[config.mk]
export PLATFORM = ihp-sg13g2
export DESIGN_NAME = fetch_pc_unit
export DESIGN_NICKNAME = d
export VERILOG_FILES = /design/src/rtl/fetch_pc_unit_pkg.sv /design/src/rtl/fetch_pc_unit_redirect_sel.sv /design/src/rtl/fetch_pc_unit.sv
export SDC_FILE = /design/constraint.sdc
export NUM_CORES = 1
export LEC_CHECK = 0
export ABC_AREA = 1
export BUFFER_PORTS_ARGS = -buffer_cell sg13g2_buf_1
export CORE_MARGIN = 20
export CORE_UTILIZATION = 52
export DETAILED_ROUTE_END_ITERATION = 12
export PLACE_DENSITY_LB_ADDON = 0.2
export SYNTH_ARGS = -nofsm -noshare
export SYNTH_HDL_FRONTEND = slang
export SYNTH_SLANG_ARGS = --single-unit
[constraint.sdc]
create_clock -name clk -period 6.6 [get_ports clk]
set_input_delay 1.32 -clock clk [delete_from_list [all_inputs] [get_ports clk]]
set_output_delay 1.32 -clock clk [all_outputs]
set_load 0.01 [all_outputs]
[src/rtl/fetch_pc_unit_pkg.sv]
// Shared encodings for the fetch PC unit: FSM states and redirect causes.
package pc_pkg;

   typedef enum logic [1:0] {
      PC_BOOT = 2'd0,
      PC_RUN  = 2'd1,
      PC_HALT = 2'd2
   } pc_state_e;

   typedef enum logic [1:0] {
      RD_NONE   = 2'd0,
      RD_TRAP   = 2'd1,
      RD_BRANCH = 2'd2
   } redirect_cause_e;

   function automatic logic is_redirect(input redirect_cause_e cause);
      return cause != RD_NONE;
   endfunction

endpackage

[src/rtl/fetch_pc_unit_redirect_sel.sv]
// Combinational next-PC priority select: trap > EX branch > sequential advance > hold.
module pc_redirect_sel
   import pc_pkg::*;
#(
   parameter int XLEN = 32
) (
   input  logic            i_trap_req,
   input  logic [XLEN-1:0] i_trap_vec,
   input  logic            i_ex_taken,
   input  logic [XLEN-1:0] i_ex_alt_pc,
   input  logic            i_advance,
   input  logic [XLEN-1:0] i_pc,
   input  logic [XLEN-1:0] i_pc_plus,
   output logic [XLEN-1:0] o_next_pc,
   output redirect_cause_e o_cause
);

   always_comb begin
      o_next_pc = i_pc;
      o_cause   = RD_NONE;
      if (i_trap_req) begin
         o_next_pc = i_trap_vec;
         o_cause   = RD_TRAP;
      end else if (i_ex_taken) begin
         o_next_pc = i_ex_alt_pc;
         o_cause   = RD_BRANCH;
      end else if (i_advance) begin
         o_next_pc = i_pc_plus;
      end
   end

endmodule

[src/rtl/fetch_pc_unit.sv]
// Fetch-stage PC generator with boot/run/halt FSM, redirect flush pulse and redirect counter.
// Optional macro PC_MISALIGN_CHECK_EN adds the registered F_misalign output.
module fetch_pc_unit
   import pc_pkg::*;
#(
   parameter int              XLEN     = 32,
   parameter int              INC      = 4,
   parameter logic [XLEN-1:0] RESET_PC = '0,
   parameter int              CNT_W    = 16
) (
   input  logic             clk,
   input  logic             rst,
   input  logic             trap_req,
   input  logic [XLEN-1:0]  trap_vec,
   input  logic             EX_taken,
   input  logic [XLEN-1:0]  EX_alt_pc,
   input  logic             stall_D,
   input  logic             halt_req,
   input  logic             F_ready,
   output logic             F_valid,
   output logic [XLEN-1:0]  F_pc,
   output logic [XLEN-1:0]  F_pc_plus,
   output logic             F_flush,
   output logic [CNT_W-1:0] redirect_cnt,
`ifdef PC_MISALIGN_CHECK_EN
   output logic             F_misalign,
`endif
   output pc_state_e        dbg_state
);

   // Handshake: a fetch is transferred when F_valid & F_ready; a redirect abandons any open request.
   pc_state_e        r_state;
   pc_state_e        w_next_state;
   logic [XLEN-1:0]  r_pc;
   logic             r_valid;
   logic             r_flush;
   logic [CNT_W-1:0] r_cnt;
   logic [XLEN-1:0]  w_pc_plus;
   logic [XLEN-1:0]  w_next_pc;
   redirect_cause_e  w_cause;
   logic             w_redirect;
   logic             w_advance;

   assign w_pc_plus  = r_pc + XLEN'(INC);
   assign w_advance  = (r_state == PC_RUN) && F_ready && !stall_D && !halt_req;
   assign w_redirect = is_redirect(w_cause);

   pc_redirect_sel #(.XLEN(XLEN)) u_sel (
      .i_trap_req  (trap_req),
      .i_trap_vec  (trap_vec),
      .i_ex_taken  (EX_taken),
      .i_ex_alt_pc (EX_alt_pc),
      .i_advance   (w_advance),
      .i_pc        (r_pc),
      .i_pc_plus   (w_pc_plus),
      .o_next_pc   (w_next_pc),
      .o_cause     (w_cause)
   );

   always_comb begin
      w_next_state = r_state;
      case (r_state)
         PC_BOOT: w_next_state = PC_RUN;
         PC_RUN:  if (!w_redirect && halt_req) w_next_state = PC_HALT;
         PC_HALT: if (w_redirect || !halt_req) w_next_state = PC_RUN;
         default: w_next_state = PC_BOOT;
      endcase
   end

   always_ff @(posedge clk or negedge rst) begin
      if (!rst) begin
         r_state <= PC_BOOT;
         r_pc    <= RESET_PC;
         r_valid <= 1'b0;
         r_flush <= 1'b0;
         r_cnt   <= '0;
      end else begin
         r_state <= w_next_state;
         r_pc    <= w_next_pc;
         r_valid <= (w_next_state == PC_RUN);
         r_flush <= w_redirect;
         if (w_redirect && (r_cnt != {CNT_W{1'b1}})) r_cnt <= r_cnt + 1'b1;
      end
   end

`ifdef PC_MISALIGN_CHECK_EN
   localparam logic [XLEN-1:0] ALIGN_MASK = XLEN'(INC - 1);
   logic r_misalign;

   always_ff @(posedge clk or negedge rst) begin
      if (!rst) r_misalign <= 1'b0;
      else      r_misalign <= w_redirect && ((w_next_pc & ALIGN_MASK) != '0);
   end

   assign F_misalign = r_misalign;
`endif

   assign F_valid      = r_valid;
   assign F_pc         = r_pc;
   assign F_pc_plus    = w_pc_plus;
   assign F_flush      = r_flush;
   assign redirect_cnt = r_cnt;
   assign dbg_state    = r_state;

endmodule

[ihp-sg13g2_excerpts/config.mk]
# Excerpt of ihp-sg13g2/config.mk
# A value set with ?= is a default, which the design's own settings replace.
export DONT_USE_CELLS += \
sg13g2_lgcp_1 \
sg13g2_sighold \
sg13g2_slgcp_1 \
sg13g2_dfrbp_2
export CORE_MARGIN ?= 17.5
export PLACE_DENSITY ?= 0.65
export MIN_ROUTING_LAYER    ?= Metal2
export MAX_ROUTING_LAYER    ?= Metal5
[ihp-sg13g2_excerpts/tech.lef]
# Excerpt of ihp-sg13g2/lef/sg13g2_tech.lef
LAYER Metal1
  TYPE ROUTING ;
  DIRECTION HORIZONTAL ;
  PITCH 0.42 ;
  WIDTH 0.16 ;
END Metal1
LAYER Metal2
  TYPE ROUTING ;
  DIRECTION VERTICAL ;
  PITCH 0.48 ;
  WIDTH 0.20 ;
END Metal2
LAYER Metal3
  TYPE ROUTING ;
  DIRECTION HORIZONTAL ;
  PITCH 0.42 ;
  WIDTH 0.20 ;
END Metal3
LAYER Metal4
  TYPE ROUTING ;
  DIRECTION VERTICAL ;
  PITCH 0.48 ;
  WIDTH 0.20 ;
END Metal4
LAYER Metal5
  TYPE ROUTING ;
  DIRECTION HORIZONTAL ;
  PITCH 0.42 ;
  WIDTH 0.20 ;
END Metal5
# Excerpt of ihp-sg13g2/lef/sg13g2_stdcell.lef
SITE CoreSite
  CLASS CORE ;
  SIZE 0.48 BY 3.78 ;
END CoreSite
[ihp-sg13g2_excerpts/setRC.tcl]
# Excerpt of ihp-sg13g2/setRC.tcl
# Resistance in kohm and capacitance in pF, per um of wire. Final timing uses extracted values instead.
set_layer_rc -layer Metal2 -resistance 2.53519E-03 -capacitance 1.69121E-04
set_layer_rc -layer Metal3 -resistance 1.54329E-03 -capacitance 1.82832E-04
set_layer_rc -layer Metal4 -resistance 6.31424E-04 -capacitance 1.66454E-04
set_layer_rc -layer Metal5 -resistance 6.84051E-04 -capacitance 8.57431E-05
set_wire_rc -signal -resistance 2.07259E-03 -capacitance 1.73072E-04
set_wire_rc -clock -resistance 2.48603E-03 -capacitance 1.44812E-04
[ihp-sg13g2_excerpts/cells.lib]
/* Excerpt of the cell library that the flow read, with its values unchanged. It holds, for a
   selection of cell families, the type with the most total area after synthesis (run 1). It also
   covers part of the worst setup path after layout (run 1). Some of that path's arcs have their
   delay table, with only the index points near the path's slews and loads. The other tables are
   samples, cut to their first index points. Everything else is left out. */
/* ihp-sg13g2/lib/sg13g2_stdcell_typ_1p20V_25C.lib */
library (sg13g2_stdcell_typ_1p20V_25C) {
  delay_model : table_lookup;
  capacitive_load_unit (1,pf);
  leakage_power_unit : "1pW";
  time_unit : "1ns";
  voltage_unit : "1V";
  nom_temperature : 25;
  nom_voltage : 1.2;
  operating_conditions (sg13g2_stdcell_typ_1p20V_25C) {
    process : 1;
    temperature : 25;
    voltage : 1.2;
  }
  lu_table_template (TIMING_DELAY_7x7ds1) {
    variable_1 : input_net_transition;
    variable_2 : total_output_net_capacitance;
  }
  power_lut_template (passive_POWER_7x1ds1) {
    variable_1 : input_transition_time;
  }
  cell (sg13g2_a221oi_1) {
    area : 14.5152;
    cell_leakage_power : 157.856;
    pin (Y) {
      direction : "output";
      function : "!((A1*A2)+(B1*B2)+C1)";
    }
    pin (A1) {
      direction : "input";
      capacitance : 0.00296655;
    }
    pin (A2) {
      direction : "input";
      capacitance : 0.00300247;
    }
    pin (B1) {
      direction : "input";
      capacitance : 0.00292453;
    }
    pin (B2) {
      direction : "input";
      capacitance : 0.00302059;
    }
    pin (C1) {
      direction : "input";
      capacitance : 0.0028559;
    }
  }
  cell (sg13g2_and2_1) {
    area : 9.072;
    pin (X) {
      direction : "output";
      function : "(A*B)";
      timing () {
        related_pin : "A";
        timing_sense : positive_unate;
        timing_type : combinational;
        cell_rise (TIMING_DELAY_7x7ds1) {
          index_1 ("0.0186, 0.0966, 0.174");
          index_2 ("0.001, 0.0234");
          values ( \
            "0.0662975, 0.135082", \
            "0.0984872, 0.168245", \
            "0.119611, 0.190195" \
          );
        }
      }
    }
    pin (A) {
      direction : "input";
      capacitance : 0.00254256;
    }
    pin (B) {
      direction : "input";
      capacitance : 0.00253612;
    }
  }
  cell (sg13g2_buf_1) {
    area : 7.2576;
    pin (X) {
      direction : "output";
      function : "A";
      timing () {
        related_pin : "A";
        timing_sense : positive_unate;
        timing_type : combinational;
        cell_rise (TIMING_DELAY_7x7ds1) {
          index_1 ("0.0186, 0.0966");
          index_2 ("0.001, 0.0234");
          values ( \
            "0.0497009, 0.115315", \
            "0.0829743, 0.149228" \
          );
        }
      }
    }
    pin (A) {
      direction : "input";
      capacitance : 0.00226339;
    }
  }
  cell (sg13g2_dfrbpq_1) {
    area : 48.9888;
    cell_leakage_power : 510.516;
    pin (Q) {
      direction : "output";
      function : "IQ";
      timing () {
        related_pin : "CLK";
        timing_sense : non_unate;
        timing_type : rising_edge;
        cell_rise (TIMING_DELAY_7x7ds1) {
          index_1 ("0.0186, 0.0966, 0.174");
          index_2 ("0.0234, 0.039, 0.0648");
          values ( \
            "0.221556, 0.264872, 0.336742", \
            "0.259702, 0.303134, 0.374646", \
            "0.28525, 0.328671, 0.400172" \
          );
        }
      }
    }
    pin (CLK) {
      direction : "input";
      capacitance : 0.00276968;
      internal_power () {
        rise_power (passive_POWER_7x1ds1) {
          index_1 ("0.0186, 0.0966, 0.174");
          values ( \
            "0.0110468, 0.0106605, 0.0106869" \
          );
        }
      }
    }
    pin (D) {
      direction : "input";
      capacitance : 0.00141962;
    }
    pin (RESET_B) {
      direction : "input";
      capacitance : 0.00508666;
    }
    ff (IQ,IQN) {
      clear : "RESET_B'";
      clocked_on : "CLK";
      next_state : "D";
    }
  }
  cell (sg13g2_nand2_1) {
    area : 7.2576;
    cell_leakage_power : 81.2456;
    pin (Y) {
      direction : "output";
      function : "!(A*B)";
    }
    pin (A) {
      direction : "input";
      capacitance : 0.00288593;
    }
    pin (B) {
      direction : "input";
      capacitance : 0.00297812;
    }
  }
  cell (sg13g2_nand2_2) {
    area : 10.8864;
    pin (Y) {
      direction : "output";
      function : "!(A*B)";
      timing () {
        related_pin : "B";
        timing_sense : negative_unate;
        timing_type : combinational;
        cell_fall (TIMING_DELAY_7x7ds1) {
          index_1 ("0.0966, 0.174");
          index_2 ("0.001, 0.0468");
          values ( \
            "0.0573555, 0.170153", \
            "0.0707263, 0.201703" \
          );
        }
      }
    }
    pin (A) {
      direction : "input";
      capacitance : 0.00559162;
    }
    pin (B) {
      direction : "input";
      capacitance : 0.00571313;
    }
  }
  cell (sg13g2_nand2b_1) {
    area : 9.072;
    pin (Y) {
      direction : "output";
      function : "!(!A_N*B)";
      timing () {
        related_pin : "B";
        timing_sense : negative_unate;
        timing_type : combinational;
        cell_rise (TIMING_DELAY_7x7ds1) {
          index_1 ("0.0186, 0.0966, 0.174");
          index_2 ("0.001, 0.0234");
          values ( \
            "0.0261567, 0.0904872", \
            "0.0523392, 0.133828", \
            "0.0661732, 0.168479" \
          );
        }
      }
    }
    pin (A_N) {
      direction : "input";
      capacitance : 0.00224218;
    }
    pin (B) {
      direction : "input";
      capacitance : 0.00302537;
    }
  }
  cell (sg13g2_nand4_1) {
    area : 10.8864;
    pin (Y) {
      direction : "output";
      function : "!(A*B*C*D)";
      timing () {
        related_pin : "A";
        timing_sense : negative_unate;
        timing_type : combinational;
        cell_fall (TIMING_DELAY_7x7ds1) {
          index_1 ("0.0186, 0.0966, 0.174, 0.3294");
          index_2 ("0.001, 0.0234");
          values ( \
            "0.0571422, 0.23621", \
            "0.0832838, 0.269501", \
            "0.101703, 0.302745", \
            "0.128065, 0.362824" \
          );
        }
      }
    }
    pin (A) {
      direction : "input";
      capacitance : 0.00287103;
    }
    pin (B) {
      direction : "input";
      capacitance : 0.00301034;
    }
    pin (C) {
      direction : "input";
      capacitance : 0.00302907;
    }
    pin (D) {
      direction : "input";
      capacitance : 0.00299934;
    }
  }
  cell (sg13g2_nor3_2) {
    area : 16.3296;
    pin (Y) {
      direction : "output";
      function : "!(A+B+C)";
      timing () {
        related_pin : "C";
        timing_sense : negative_unate;
        timing_type : combinational;
        cell_rise (TIMING_DELAY_7x7ds1) {
          index_1 ("0.0186, 0.0966, 0.174, 0.3294");
          index_2 ("0.001, 0.0468");
          values ( \
            "0.0462979, 0.253526", \
            "0.0695274, 0.282839", \
            "0.0837911, 0.313448", \
            "0.103388, 0.372808" \
          );
        }
      }
    }
    pin (A) {
      direction : "input";
      capacitance : 0.00575969;
    }
    pin (B) {
      direction : "input";
      capacitance : 0.0057518;
    }
    pin (C) {
      direction : "input";
      capacitance : 0.00557185;
    }
  }
}
# ---- Use of the excerpt's cells after synthesis (run 1)
# lib_cell n area_um2
set synth_cell_usage {}
lappend synth_cell_usage {dfrbpq_1 51 2498.4}
lappend synth_cell_usage {a221oi_1 26 377.4}
lappend synth_cell_usage {nand2_1 50 362.9}
lappend synth_cell_usage {buf_1 18 130.6}
lappend synth_cell_usage {nand4_1 8 87.1}
lappend synth_cell_usage {nor3_2 5 81.6}
lappend synth_cell_usage {and2_1 4 36.3}
lappend synth_cell_usage {nand2b_1 4 36.3}
lappend synth_cell_usage {nand2_2 1 10.9}
lappend synth_cell_usage {{other types (15)} 187 1646.6}
lappend synth_cell_usage {total 354 5268.1}

# ---- Worst setup path after layout (run 1), arc by arc
# With extracted wires. A load is pins plus wire; the timer also models wire resistance, so a delay can differ from the table's value at that load.
dict set report layout_path_start {
  path_type {reg2out}
  launch_clock_arrival_ns 0.2304
}
# lib_cell arc edges input_wire_delay_ns input_transition_ns output_load_pF cell_delay_ns
set layout_arcs {}
lappend layout_arcs {dfrbpq_1 {CLK -> Q} {rise -> rise} 0.0000 0.0501 0.0264 0.2451}
lappend layout_arcs {nand2_2 {B -> Y} {rise -> fall} 0.0004 0.1129 0.0109 0.0854}
lappend layout_arcs {nor3_2 {C -> Y} {fall -> rise} 0.0001 0.0592 0.0223 0.1561}
lappend layout_arcs {nand4_1 {A -> Y} {rise -> fall} 0.0003 0.1712 0.0222 0.2909}
lappend layout_arcs {nor3_2 {C -> Y} {fall -> rise} 0.0003 0.2811 0.0194 0.2002}
lappend layout_arcs {nand4_1 {A -> Y} {rise -> fall} 0.0002 0.1823 0.0182 0.2583}
lappend layout_arcs {nor3_2 {C -> Y} {fall -> rise} 0.0002 0.2411 0.0190 0.1892}
lappend layout_arcs {nand4_1 {A -> Y} {rise -> fall} 0.0003 0.1746 0.0157 0.2338}
lappend layout_arcs {nor3_2 {C -> Y} {fall -> rise} 0.0001 0.2146 0.0256 0.2176}
lappend layout_arcs {nand4_1 {A -> Y} {rise -> fall} 0.0006 0.2093 0.0203 0.2870}
lappend layout_arcs {nor3_2 {C -> Y} {fall -> rise} 0.0002 0.2682 0.0345 0.2809}
lappend layout_arcs {nand3_1 {A -> Y} {rise -> fall} 0.0004 0.2720 0.0108 0.1832}
lappend layout_arcs {nand2b_1 {B -> Y} {fall -> rise} 0.0000 0.1507 0.0089 0.0959}
lappend layout_arcs {and2_1 {A -> X} {rise -> rise} 0.0001 0.0718 0.0040 0.0976}
lappend layout_arcs {buf_1 {A -> X} {rise -> rise} 0.0000 0.0312 0.0138 0.0924}
dict set report layout_path_end {
  arrival_ns 3.1474
  required_time_ns 5.2800
  setup_slack_ns 2.1326
}

==> metrics.txt, run 1 <==
outcome completed; worst-skew pair later-pin latency 230 ps; Sequential Area 2500 um2; largest net degree at the start of global routing 9; io pins 155; Synth-to-Final Area Change 25.4%; top cells by area, synth dfrbpq_1 (47%), a221oi_1 (7.2%), nand2_1 (6.9%), xnor2_1 (5.8%), inv_1 (5.3%); Iteration-0 DRC Markers 191; final hold slack 293 ps; Final min period 4470 ps; PwrDens 121 nW/um2; clk_skew 7.62 ps; syn_nets 425; Post CTS Setup Buffer Count 0; TritonCTS Buffers 9; final core occ 0.697; Overflow after GRT 0; GRT Resource Usage Total 0.0967; Multi-input gate area 2350 um2; Metal4 wire len 357 um; port bufs 154; crit path kind flop to output pin; wire length on Metal3 6670 um; floorplan row count 25; CTS Sinks 51; Die Area 19800 um2; Cell variety after synth 24; Hold Crit Class flop to flop; Syn Inst Count 354; DR vias/cell 5.78; WL/cell 26.6 um; post-synthesis sequential area ratio 0.474; Yosys Warn Count 1; max-fanout violation count 0; drt drc 0; die height 141 um; endpoint class of the critical path output pin; initial antenna violation count 0; CP Launch Type flop; WP data required 5280 ps; fmax 0.224 GHz; global-route wire length before repair 21400 um; critical-path maximum fanout 7; Pleak 204 nW; Synth area leader dfrbpq_1; Main synth FF type dfrbpq_1; Final HPWL DP 12100 um; register clock-pin slew on the reported worst setup and hold paths 50 ps; Final Hold Fails 0; worst slew pin tran 296 ps; GPL Wtd Cong 0.605; Nets 599; n_diodes 0; peak supply drop 1380 uV; initial cell density of the core 0.556; root buffer cell buf_4; # Taps 0; share of cells above drive strength 1 0.0320; post_cts resized 0; DRT Wirelength 14100 um; final setup vio count 0; Yosys top cell area share 0.474; CTS Hold Bufs 0; Max clock buf depth 2; vias in the first global route 3156; Final TNS setup 0 ps; Core Area 9480 um2; Synth Register Bits 51; die width 141 um; H-tree levels 3; Synth top cells by count dfrbpq_1 (51), inv_1 (51), nand2_1 (50); DRT Pass-1 Iters 4; Syn Area/Cell 14.9 um2; Synth Cell Area 5270 um2; # fillers 504; RSZ-0062 raised after global routing no; Relative slew margins 0.882; Metal2 wire length 7110 um; crit share post-route 0.677; CP arrival 3150 ps; Final ANT Viol Nets 0; Max Cap Violations 0; CTS tree done; Vias 3070; Slew Limit Fails 0
==> per-stage QoR <==
step	instance area (um2)	setup WS (ps)	power, W	instances
6_report	6610	2130	0.000798	531
5_1_grt	6610	1850	0.000832	531
4_1_cts	6610	2160	0.000802	531
3_5_place_dp	6450	2420	0.000683	517
3_3_place_gp	6450	2670	0.000677	517
2_1_floorplan	5270	3030	0.000597	354
==> worst max-delay path, cell delays in order (launching register included) <==
cell and delay (ps):
dfrbpq_1 250, nand2_2 90, nor3_2 160, nand4_1 290, nor3_2 200, nand4_1 260
nor3_2 190, nand4_1 230, nor3_2 220, nand4_1 290, nor3_2 280, nand3_1 180
nand2b_1 100, and2_1 100, buf_1 90
==> where the power goes <==
group          switching [W]  internal [W]  total (W)
Combinational       0.000102     0.0000679   0.000170
Clock              0.0000686     0.0000526   0.000121
Sequential         0.0000313      0.000475   0.000507
Total               0.000202      0.000596   0.000798
==> sequential cells by signal (all words and copies together) (netlist names) <==
name and flops:
F_pc 32, redirect_cnt 16, dbg_state 2, F_flush 1
==> path summary, 6_finish.rpt <==
| path | startpoint | endpoint | slack (ps) | cells past startpoint |
|---|---|---|---|---|
| hold / removal | redirect_cnt[12]$_DFFE_PN0P_ | redirect_cnt[12]$_DFFE_PN0P_ | 290 | 1 |
| setup / recovery | F_pc[3]$_DFFE_PN0P_ | F_pc_plus[29] | 2130 | 14 |
| setup reg to reg | F_pc[3]$_DFFE_PN0P_ | F_pc[29]$_DFFE_PN0P_ | 3550 | 14 |
| max in group asynchronous | rst | F_pc[0]$_DFFE_PN0P_ | 4510 | 4 |
| hold reg to reg | redirect_cnt[12]$_DFFE_PN0P_ | redirect_cnt[12]$_DFFE_PN0P_ | 290 | 1 |
| min in group asynchronous | rst | redirect_cnt[8]$_DFFE_PN0P_ | 1370 | 1 |
==> metal layers <==
layer   track usage  vias up  part of all wire
Metal5            0        -                 0
Metal4            0        0             0.025
Metal3        0.157       74              0.47
Metal2        0.240     1407              0.50
Metal1            -     1589                 -
==> logic make-up (layout without fill, tap and decap cells) <==
logic type,after synthesis,in the layout,share of synthesized area
compound gates,72,72,0.159
xor+xnor,27,27,0.0744
buf+inv,71,248,0.0806
flops,51,51,0.474
mux,1,1,0.00379
simple gates,132,132,0.208
==> final cells by class <==
| class | count | area share |
|---|---|---|
| Timing Repair Buffer | 182 | 0.200 |
| Clock buffer | 9 | 0.0198 |
| Multi-Input combinational cell | 232 | 0.355 |
| Inverter | 52 | 0.0431 |
| Clock inverter | 5 | 0.00412 |
| Sequential cell | 51 | 0.378 |
==> layout by cell type, fill, tap and decap left out, drive strengths merged <==
cell / synthesis / routed
a21oi: 12 / 12
a221oi: 26 / 26
a22oi: 24 / 24
and2: 4 / 4
and3: 1 / 1
buf: 19 / 191
dfrbpq: 51 / 51
inv: 52 / 57
mux2: 1 / 1
nand2: 51 / 51
nand2b: 4 / 4
nand3: 14 / 14
nand4: 8 / 8
nor2: 38 / 38
nor2b: 5 / 5
nor3: 6 / 6
nor4: 1 / 1
o21ai: 10 / 10
xnor2: 21 / 21
xor2: 6 / 6
Power figures use the tool's default switching activity.
==> inputs of run 2 (changes only) <==
--- a/config.mk
+++ b/config.mk
@@ -8,7 +8,7 @@
 export ABC_AREA = 1
 export BUFFER_PORTS_ARGS = -buffer_cell sg13g2_buf_1
 export CORE_MARGIN = 20
-export CORE_UTILIZATION = 52
+export CORE_UTILIZATION = 44
 export DETAILED_ROUTE_END_ITERATION = 12
 export PLACE_DENSITY_LB_ADDON = 0.2
 export SYNTH_ARGS = -nofsm -noshare
==> constraint.sdc (replaced) <==
create_clock -name clk -period 3.9 [get_ports clk]
set_input_delay 0.78 -clock clk [delete_from_list [all_inputs] [get_ports clk]]
set_output_delay 0.78 -clock clk [all_outputs]
set_load 0.01 [all_outputs]
==> run 2 against run 1 <==
Against the previous run: non-clock buffer count is 4 higher; power grew 69%; via count did not move; worst setup slack got worse by 1900 ps; worst hold slack lost 1.4 ps; sequential power grew 69%; clock power rose by 68%; final area grew 0.71%; combinational power is 68% higher; largest power group unchanged.
==> metrics.txt, run 2 (synthesis results as in run 1) <==
outcome completed (unchanged); DRT Wirelength 14300 um (was 14100 um); endpoint class of the critical path output pin (unchanged); R2R cell count 16 (was 14); Vias 3070 (unchanged); Worst R2R End F_pc[31]$_DFFE_PN0P_ (was F_pc[29]$_DFFE_PN0P_); hold_sp redirect_cnt[3]$_DFFE_PN0P_ (was redirect_cnt[12]$_DFFE_PN0P_); fmax 0.276 GHz; worst-skew pair later-pin latency 230 ps (about the same); crit share post-route 0.928; critical-path maximum fanout 7 (unchanged); initial cell density of the core 0.457 (was 0.556); GRT Resource Usage Total 0.0863 (was 0.0967); Metal4 wire len 461 um (was 357 um); Max Cap Violations 0 (unchanged); post_cts resized 0 (unchanged); DRT Pass-1 Iters 4 (unchanged); WL/cell 26.7 um (was 26.6 um); WP data required 3120 ps (was 5280 ps); register clock-pin slew on the reported worst setup and hold paths 50 ps (about the same); root buffer cell buf_4 (unchanged); commonest non-fill, non-tap cells in the layout buf_1 (184), inv_1 (56), dfrbpq_1 (51) (was buf_1 (182), inv_1 (56), dfrbpq_1 (51)); final setup vio count 0 (unchanged); die width 149 um (was 141 um); wire length on Metal3 6660 um (was 6670 um); n_diodes 0 (unchanged); Slew Limit Fails 0 (unchanged); initial antenna violation count 0 (unchanged); Post CTS Setup Buffer Count 0 (unchanged); dpl cell area 6450 um2 (unchanged); most common cell after layout, fill and taps aside buf_1 (unchanged); # Taps 0 (unchanged); H-tree levels 3 (unchanged); Core Area 11500 um2 (was 9480 um2); floorplan row count 28 (was 25); clk_skew 6.99 ps (was 7.62 ps); max-fanout violation count 0 (unchanged); Synth-to-Final Area Change 26.3% (was 25.4%); Final HPWL DP 12100 um (about the same); Pleak 327 nW (was 204 nW); CTS tree done (unchanged); Metal2 wire length 7160 um (was 7110 um); worst slew pin tran 416 ps (was 296 ps); share of cells above drive strength 1 0.0355 (was 0.0320); Final min period 3620 ps; PwrDens 202 nW/um2 (was 121 nW/um2); die height 149 um (was 141 um); CTS Hold Bufs 0 (unchanged); Relative slew margins 0.834 (was 0.882); Hold Crit Class flop to flop (unchanged); GR Util Metal3 0.140 (was 0.157); crit path kind flop to output pin (unchanged); max reg flops 32 (unchanged); R2R setup slack 1180 ps (was 3550 ps); io pins 155 (unchanged); Die Area 22300 um2 (was 19800 um2); TritonCTS Buffers 9 (unchanged); peak supply drop 4710 uV (was 1380 uV); Overflow after GRT 0 (unchanged); Final ANT Viol Nets 0 (unchanged); layer carrying the most global-route usage Metal2 (unchanged); largest net degree at the start of global routing 9 (unchanged); worst reg2reg path startpoint F_pc[2]$_DFFE_PN0P_ (was F_pc[3]$_DFFE_PN0P_); GPL Wtd Cong 0.569 (was 0.605); final hold slack 292 ps (was 293 ps); CTS Sinks 51 (unchanged); Max clock buf depth 2 (unchanged); vias in the first global route 3152 (was 3156); Iteration-0 DRC Markers 122 (was 191); hold path cells 1 (unchanged); global-route wire length before repair 21300 um (was 21400 um); Final Hold Fails 0 (unchanged); drt drc 0 (unchanged); CP Launch Type flop (unchanged); Nets 603 (was 599); Metal2 Resource Use GR 0.213 (was 0.240); Hold Crit Endpoint redirect_cnt[3]$_DFFE_PN0P_ (was redirect_cnt[12]$_DFFE_PN0P_); port bufs 154 (unchanged); Metal4 Track Usage GR 0.000420 (was 0); DR vias/cell 5.74 (was 5.78); Post-Layout Inst Area 6660 um2 (was 6610 um2); CP arrival 2840 ps (was 3150 ps)
-- run 2: changes by cell type in the layout (fill, tap and decap cells not counted), sizes merged --
cell | previous run | this run
buf | 191 | 195
-- run 2: area by class of cell --
class,count,area [um2]
flip-flops and latches,51,2500
multi-input cells,232,2350
clock buffers,9,131
inverters,52,285
repair buffers,186,1370
fillers,685,4880
clock inverters,5,27.2
-- run 2: critical path, stage by stage (launching register included) --
cell      delay (ps)
dfrbpq_1         250
nand2_2           80
nor3_2           170
nand4_1          140
buf_2            120
nor3_2           130
nand4_1          220
nor3_2           180
nand4_1          240
nor3_2           200
nand4_1          220
nor3_2           160
buf_8            120
nand3_1          120
nand2b_1          80
and2_1            90
buf_1             90
-- run 2: where the power goes --
group / switching, W / internal, W
Clock: 0.000114 / 0.0000890
Combinational: 0.000171 / 0.000115
Sequential: 0.0000520 / 0.000805
Total: 0.000336 / 0.00101
-- run 2: per-layer routing --
metal   vias up  share of wire
Metal1     1597              -
Metal2     1409           0.50
Metal3       64           0.47
Metal4        0          0.032
Metal5        -              0
-- run 2: how the worst max path moves through the flow --
stage / startpoint / to / depth (start not counted)
after floorplan: F_pc[2]$_DFFE_PN0P_ / F_pc_plus[29] / 13
after global placement: F_pc[2]$_DFFE_PN0P_ / F_pc_plus[29] / 14
after detailed placement: F_pc[2]$_DFFE_PN0P_ / F_pc_plus[29] / 14
after CTS: F_pc[2]$_DFFE_PN0P_ / F_pc_plus[29] / 14
after global routing: F_pc[2]$_DFFE_PN0P_ / F_pc_plus[30] / 16
final: F_pc[2]$_DFFE_PN0P_ / F_pc_plus[31] / 16
-- run 2: metrics by stage --
stage	TNS [ps]	std cells	util	total power [W]	worst slack, ps
6_report	0	535	0.577	0.00135	281
3_3_place_gp	0	517	0.559	0.00115	463
5_1_grt	-85.5	535	0.577	0.00141	-30.8
4_1_cts	0	531	0.573	0.00136	7.92
2_1_floorplan	0	354	-	0.00101	866
3_5_place_dp	0	517	0.559	0.00116	281
